[src/rtl/mux4to1.sv]
// Registered 4:1 word multiplexer with a STAGES-deep valid-tagged pipeline ending in C/c_valid.
// Optional MUX4TO1_PARITY_EN adds c_parity, the XOR of the word delivered with c_valid.
module mux4to1 #(
    parameter int WIDTH  = 4,
    parameter int STAGES = 1
) (
    input  logic             clk,
    input  logic             rst,
    input  logic             en,
    input  logic [1:0]       sel,
    input  logic [WIDTH-1:0] A,
    input  logic [WIDTH-1:0] B,
    input  logic [WIDTH-1:0] D,
    input  logic [WIDTH-1:0] E,
`ifdef MUX4TO1_PARITY_EN
    output logic             c_parity,
`endif
    output logic [WIDTH-1:0] C,
    output logic             c_valid
);

    // Handshake: a word is accepted on every rising clk where en=1 and rst=0; it is
    // delivered exactly once, in order, as a one-cycle c_valid pulse. There is no back-pressure.

    generate
        if (STAGES < 1 || STAGES > 4) begin : g_bad_stages
            $error("mux4to1: STAGES must be in 1..4");
        end
    endgenerate

    logic [WIDTH-1:0] sel_word;
    logic [WIDTH-1:0] last_d;
    logic             last_v;

    always_comb begin
        sel_word = A;
        case (sel)
            2'b00:   sel_word = A;
            2'b01:   sel_word = B;
            2'b10:   sel_word = D;
            default: sel_word = E;
        endcase
    end

    // The output register is the final stage, so only STAGES-1 stages sit in front of it.
    generate
        if (STAGES == 1) begin : g_direct
            assign last_d = sel_word;
            assign last_v = en;
        end else begin : g_pipe
            logic [WIDTH-1:0] pipe_d [STAGES-1];
            logic [STAGES-2:0] pipe_v;

            always_ff @(posedge clk) begin
                if (rst) begin
                    for (int k = 0; k < STAGES - 1; k++) begin
                        pipe_d[k] <= '0;
                    end
                    pipe_v <= '0;
                end else begin
                    pipe_v[0] <= en;
                    if (en) begin
                        pipe_d[0] <= sel_word;
                    end
                    for (int k = 1; k < STAGES - 1; k++) begin
                        pipe_d[k] <= pipe_d[k-1];
                        pipe_v[k] <= pipe_v[k-1];
                    end
                end
            end

            assign last_d = pipe_d[STAGES-2];
            assign last_v = pipe_v[STAGES-2];
        end
    endgenerate

    // C holds between deliveries so it always shows the most recent delivered word.
    always_ff @(posedge clk) begin
        if (rst) begin
            C       <= '0;
            c_valid <= 1'b0;
        end else begin
            c_valid <= last_v;
            if (last_v) begin
                C <= last_d;
            end
        end
    end

`ifdef MUX4TO1_PARITY_EN
    always_ff @(posedge clk) begin
        if (rst) begin
            c_parity <= 1'b0;
        end else if (last_v) begin
            c_parity <= ^last_d;
        end
    end
`endif

endmodule

[config.mk]
export PLATFORM = ihp-sg13g2
export DESIGN_NAME = mux4to1
export DESIGN_NICKNAME = d
export VERILOG_FILES = /design/src/rtl/mux4to1.sv
export SDC_FILE = /design/constraint.sdc
export NUM_CORES = 1
export LEC_CHECK = 0
export ABC_CLOCK_PERIOD_IN_PS = 800
export BUFFER_PORTS_ARGS = -buffer_cell sg13g2_buf_1
export CORE_AREA = 25 25 88 91
export CTS_CLUSTER_SIZE = 8
export DETAILED_ROUTE_END_ITERATION = 10
export DIE_AREA = 0 0 113 116
export SLEW_MARGIN = 20
export SYNTH_ARGS = -nofsm -noshare
export SYNTH_HDL_FRONTEND = slang
export SYNTH_SLANG_ARGS = --single-unit
[constraint.sdc]
create_clock -name clk -period 0.8 [get_ports clk]
set_input_delay 0 -clock clk [delete_from_list [all_inputs] [get_ports clk]]
set_output_delay 0 -clock clk [all_outputs]
set_load 0.01 [all_outputs]
* Word-level counts from Yosys, hierarchy flattened
Index checks and enable logic that the tools add are counted.
** Word-level totals
- Register bits after elaboration :: 5
** Operators by class
- Eq/ne operators :: 2
- Muxes and demuxes :: 1
- Reduce and logical (&&, ||, !) cells :: 1
** Operators with widths (count)
- $pmux W4 S3 :: 1
- $eq A2 B1 Y1 const B :: 1
- $eq A2 B2 Y1 const B :: 1
- $logic_not A2 Y1 :: 1

* Depth between registers and ports, before layout
Gate-level depths: netlist (run 1).
- Word-level depth :: 2
- Mapped depth :: 4
- Mapped depth without buffers :: 3

* Worst setup path after synthesis (run 1)
No wires, ideal clock.
- Path kind :: reg-to-reg
- From :: reg C[3] (netlist name)
- To :: reg C[3]
- Setup time :: 134 ps
- Arrival :: 351 ps
- Path slack :: 315 ps
- Stages on the path, launching flop included :: 3
- Path buffers :: 0
- Period minus slack after synthesis :: 485 ps
- Path through :: dfrbpq_1 -> nor2_1 -> nor4_2
** RTL lines
- end signal: assignment :: line 85 : C <= last_d;
- end: declaration :: line 18 : output logic [WIDTH-1:0] C,

==> impl_metrics.yaml, run 1 <==
timing:
  hold_viol_final: 1
  drv_fanout: 0
  fin_setup_tns_ps: 0
  relSlewSlack_pct: 93.43
  hold_ws_ps: -0.4219
  min_period_ps: 506.9
  setup_violations: 0
  rsz0062_at_grt: "no"
  fmax_ghz: 1.973
  fin_skew_ps: 0
  worst_pin_slew_ps: 164.7
  fin_ws_ps: 293.1
  timing.final.crit_share_pct: 63.36
  drv_slew: 0
critical_path:
  critPathKind: "reg -> reg"
  cp.arrival_ps: 510
  crit_path_end_kind: "flip-flop"
  path_delay_family: "simple AND/OR/NAND/NOR gates"
  cp_data_required_time_ps: 800
  critical_path.slowest_cell: "dfrbpq_1"
  startpoint_type: "flip-flop"
  crit_path_cell_trace: "nor2_1, nor4_2"
  critPathMaxFanout: 2
  crit_path_max_incr_delay_ps: 180
  timing.critical_path.buf_inv: 0
synthesis:
  yosysWarnings: 1
  syn-cell-area_um2: 596.9
  ys_types: 15
  synthCells: 34
  syn_avg_cell_area_um2: 17.56
  synth_seq_cells: 5
  synth_seq_area_share_pct: 41.03
global_route:
  grt_max_degree: 9
  grt_pass1_wl_um: 2606
  antenna_found_initial: 0
  grt_pass1_vias: 377
  track_usage_pct: 2.035
  grt_overflow: 0
routing:
  drt_pass1_iterations: 2
  viasPerCell: 4.925
  first_iter_violations: 18
  drc: 0
  vias: 330
  routedWlPerCell_um: 27.13
  final_antenna_net_count: 0
  wl_um: 1818
layout:
  layout_common_cells: "buf_1 (26), nor2_1 (7), dfrbpq_1 (5), tiehi (5)"
  fin_nets: 89
  final_common_cell: "buf_1"
  diodes: 0
  nFillCells: 300
  drive_above_1_share_pct: 8.955
  area_delta_synth_final_pct: 37.99
clocking:
  cts_root_buffer: "buf_2"
  cts.sinks: 5
  cts_tree: "done"
  holdBufCountCts: 0
  cts-htree-levels: 1
  clk_path_buf_depth: 2
  cts-resized-gates: 0
  clk_pin_slew_ps: 40
  clk_latency_ps: 140
  cts_inserted_buffers: 3
  postCtsSetupRepairBufs: 0
floorplan:
  rows: 17
  start_util_pct: 14.89
  coreArea_um2: 4010
  chipHeight_um: 116
  num_io_pins: 26
  n_tap_cell: 0
  die_w_um: 113
  die-area_um2: 13110
hold_path:
  hp-class: "in -> reg"
power:
  finalPower_mw: 0.5963
  p_leak_nw: 198.3
  power_density_nw_per_um2: 723.9
  irDropWorstVdd_mv: 1.301
placement:
  numPortBuffers: 25
  place_ws_ps: 135.9
  place_congestion: 0.5273
  dp_hpwl_um: 1680
outcome:
  status: "complete, but fails checks"
  violations: "hold timing"
job:
  cap_violations: 0
## Yosys cell counts
| cell type | count | area [µm²] |
|---|---|---|
| dfrbpq_1 | 5 | 244.9 |
| nand2_1 | 1 | 7.258 |
| mux2_1 | 3 | 54.43 |
| nor4_2 | 3 | 65.32 |
| a21oi_1 | 1 | 9.072 |
| nor2b_1 | 2 | 18.14 |
| nand3_1 | 1 | 9.072 |
| nor2_1 | 7 | 50.80 |
| buf_8 | 1 | 23.59 |
| tiehi | 1 | 7.258 |
| inv_1 | 1 | 5.443 |
| o21ai_1 | 3 | 27.22 |
| mux4_1 | 1 | 38.10 |
| nor3_1 | 3 | 27.22 |
| nand2b_1 | 1 | 9.072 |
## layer usage
metal	vias to the layer above	track usage [%]	routed length (µm)
Metal5	-	0	0
Metal4	0	0	0
Metal3	0	3.751	952
Metal2	144	4.430	865
Metal1	186	-	-
## power breakdown
group          internal, mW  switching (mW)
sequential            0.358         0.00391
combinational        0.0476          0.0467
clock                0.0772          0.0632
## layout make-up
type | count | area [µm²] | share of cell area [%]
clock inverters | 1 | 5.443 | 0.6608
inverters | 1 | 5.443 | 0.6608
repair buffers | 26 | 188.7 | 22.91
clock buffers | 3 | 27.22 | 3.304
tie cells | 5 | 36.29 | 4.405
multi-input cells | 26 | 315.7 | 38.33
flip-flops and latches | 5 | 244.9 | 29.74
## worst paths after layout
kind / from / end / slack (ps) / cells after the start
setup / recovery: C[2]$_SDFFE_PP0P_ / C[2]$_SDFFE_PP0P_ / 290 / 2
hold reg to reg: C[1]$_SDFFE_PP0P_ / C[1]$_SDFFE_PP0P_ / 340 / 2
setup reg to reg: C[2]$_SDFFE_PP0P_ / C[2]$_SDFFE_PP0P_ / 290 / 2
hold / removal: rst / c_valid$_SDFF_PP0_ / -0.4 / 2
## stage by stage
stage | area [µm²] | util, % | cells | hold slack [ps]
after floorplan | 626.0 | - | 38 | 52.78
after global placement | 791.1 | 19.73 | 63 | 149.9
after detailed placement | 791.1 | 19.73 | 63 | 158.5
after CTS | 823.7 | 20.54 | 67 | 2.557
after global routing | 823.7 | 20.54 | 67 | 3.722
final | 823.7 | 20.54 | 67 | -0.4219
## cells by family (layout without fill, tap and decap cells)
family,after synthesis,count (layout),share of synthesized area [%]
compound gates,4,4,6.079
buf+inv,2,31,4.863
mux,4,4,15.50
simple gates,18,18,31.31
other cells,1,5,1.216
flops,5,5,41.03
## registers in the layout, summed over array words and instances, names as in the netlist
register,cells
C,4
c_valid,1
(Power assumes the default switching activity.)
==> run 2: changes to the inputs <==
ABC_AREA = 1   (was not set)
==> run 2 against run 1 <==
Net effect: the run now ends clean; design area grew 8.1%; die area is the same; critical path type unchanged; combinational power grew 11%; largest power group unchanged; worst hold slack gained 63 ps; highest routed layer is now Metal4.
==> impl_metrics.yaml, run 2 <==
synthesis:
  synth_top_cell_by_area: "dfrbpq_1"
  synth_top_cells_by_count: "nand3_1 (14), a21oi_1 (6), inv_1 (6)"
  yosysMostFrequentCell: "nand3_1"
  synth_seq_area_share_pct: 36.00
  synth_top_area_share_pct: 36.00
  yosysWarnings: 1
  synthCells: 52
  ys.flop_type: "dfrbpq_1"
  yosys-top-cells-area: "dfrbpq_1 (36%), nand3_1 (19%), a21oi_1 (8.0%)"
  ys_types: 14
  syn_avg_cell_area_um2: 13.08
  syn-cell-area_um2: 680.4
  synth_seq_cells: 5
power:
  p_leak_nw: 193.6
  p_clk_share_pct: 23.0
  p_seq_share_pct: 59.6
  power_density_nw_per_um2: 679.8
  power_frac_comb_pct: 17.3
  internal_power_mw: 0.4823
  p_sw_mw: 0.1231
  irDropWorstVdd_mv: 3.222
  switching_share_pct: 20.33
critical_path:
  cp.arrival_ps: 550
  timing.critical_path.buf_inv: 1
  crit_path_cell_trace: "inv_1, a21oi_1, nor2b_2"
  critPathKind: "reg -> reg"
  path_delay_family: "flip-flops"
  critical_path.slowest_cell: "dfrbpq_1"
  startpoint_type: "flip-flop"
  critPathMaxFanout: 2
  cp_data_required_time_ps: 830
  rrSetupSlack_ps: 280
  crit_path_end_kind: "flip-flop"
  crit_path_max_incr_delay_ps: 190
layout:
  multi_input_area_um2: 333.8
  top_regs: "C x4, c_valid x1"
  layout.cells.non_filler: 85
  drive_above_1_share_pct: 11.76
  diodes: 0
  fin_nets: 107
  final_common_cell: "buf_1"
  nFillCells: 310
  seq_area_um2: 244.9
  layout_common_cells: "buf_1 (27), nand3_1 (14), inv_1 (7)"
  area_delta_synth_final_pct: 30.93
  largest_register: "C"
  largest_register_ffs: 4
routing:
  routedWlPerCell_um: 22.45
  vias: 412
  metal3WireLength_um: 1083
  drc: 0
  wl_um: 1908
  viasPerCell: 4.847
  first_iter_violations: 40
  wl_metal4_um: 5
  drt_pass1_iterations: 3
  final_antenna_net_count: 0
  wl_metal2_um: 819
floorplan:
  n_tap_cell: 0
  start_util_pct: 16.97
  die_w_um: 113
  rows: 17
  coreArea_um2: 4010
  chipHeight_um: 116
  num_io_pins: 26
  die-area_um2: 13110
timing:
  rsz0062_at_grt: "no"
  fin_setup_tns_ps: 0
  drv_fanout: 0
  setup_violations: 0
  timing.final.crit_share_pct: 65.03
  fin_skew_ps: 0
  drv_slew: 0
  worst_pin_slew_ps: 139.7
  hold_viol_final: 0
  min_period_ps: 520.2
  relSlewSlack_pct: 94.43
  fmax_ghz: 1.922
hold_path:
  hp-class: "in -> reg"
clocking:
  postCtsSetupRepairBufs: 0
  clk_pin_slew_ps: 40
  clk_latency_ps: 140
  cts-htree-levels: 1
  cts_inserted_buffers: 3
  cts_root_buffer: "buf_2"
  clk_path_buf_depth: 2
  cts.sinks: 5
  cts_tree: "done"
  cts-resized-gates: 0
  holdBufCountCts: 0
global_route:
  grt_pass1_wl_um: 2844
  antenna_found_initial: 0
  grt_pass1_vias: 474
  grt_overflow: 0
  grt_max_degree: 8
  track_usage_pct: 2.098
placement:
  place_inst: 81
  numPortBuffers: 25
  dp_hpwl_um: 1690
  place_congestion: 0.5183
outcome:
  status: "completed"
job:
  cap_violations: 0
run 2: worst register-to-register path, stage delays in order, from the launching register on:
cell and delay (ps):
dfrbpq_1 190, inv_1 30, a21oi_1 80, nor2b_2 110
run 2: power groups by stage:
stage / clock (mW) / sequential, mW / combinational (mW)
floorplan: 0 / 0.368 / 0.0636
global placement: 0 / 0.364 / 0.101
detailed placement: 0 / 0.365 / 0.105
CTS: 0.144 / 0.362 / 0.105
global route: 0.155 / 0.362 / 0.120
finish: 0.140 / 0.361 / 0.105
run 2: cells by family (layout without fill, tap and decap cells):
logic type             count (synthesis)  count (layout)  share of synthesized area, %
other                                  1               5                         1.067
flip-flops                             5               5                         36.00
AO/OA/AOI/OAI                          6               6                         8.000
AND/OR/NAND/NOR                       30              30                         41.07
buffers and inverters                 10              39                         13.87
run 2: worst paths after layout:
path,start,end,depth (start not counted)
max reg2reg,C[0]$_SDFFE_PP0P_,C[0]$_SDFFE_PP0P_,3
max,C[0]$_SDFFE_PP0P_,C[0]$_SDFFE_PP0P_,3
min reg2reg,C[1]$_SDFFE_PP0P_,C[1]$_SDFFE_PP0P_,3
min,rst,c_valid$_SDFF_PP0_,2
run 2: stage by stage:
| stage | setup WS, ps | instance area (µm²) | power (mW) | hold slack [ps] | util, % |
|---|---|---|---|---|---|
| after CTS | 269.4 | 890.9 | 0.6106 | 59.81 | 22.22 |
| final | 279.8 | 890.9 | 0.6056 | 62.29 | 22.22 |
| after global placement | 196.8 | 858.2 | 0.4657 | 190.0 | 21.40 |
| after floorplan | 300.0 | 709.4 | 0.4319 | 55.85 | - |
| after global routing | 191.1 | 890.9 | 0.6364 | 80.35 | 22.22 |
| after detailed placement | 156.0 | 858.2 | 0.4696 | 203.6 | 21.40 |
run 2: layout make-up:
cell class | count | area share (%)
clock buffers | 3 | 3.055
multi-input cells | 36 | 37.47
clock inverters | 1 | 0.6110
tie cells | 5 | 4.073
flip-flops and latches | 5 | 27.49
repair buffers | 27 | 22.00
inverters | 8 | 5.295
run 2: routing by layer:
metal / vias to the layer above / part of all wire [%] / global-route usage [%]
Metal1: 233 / - / -
Metal2: 177 / 43 / 3.797
Metal3: 2 / 57 / 4.479
Metal4: 0 / 0.26 / 0
Metal5: - / 0 / 0
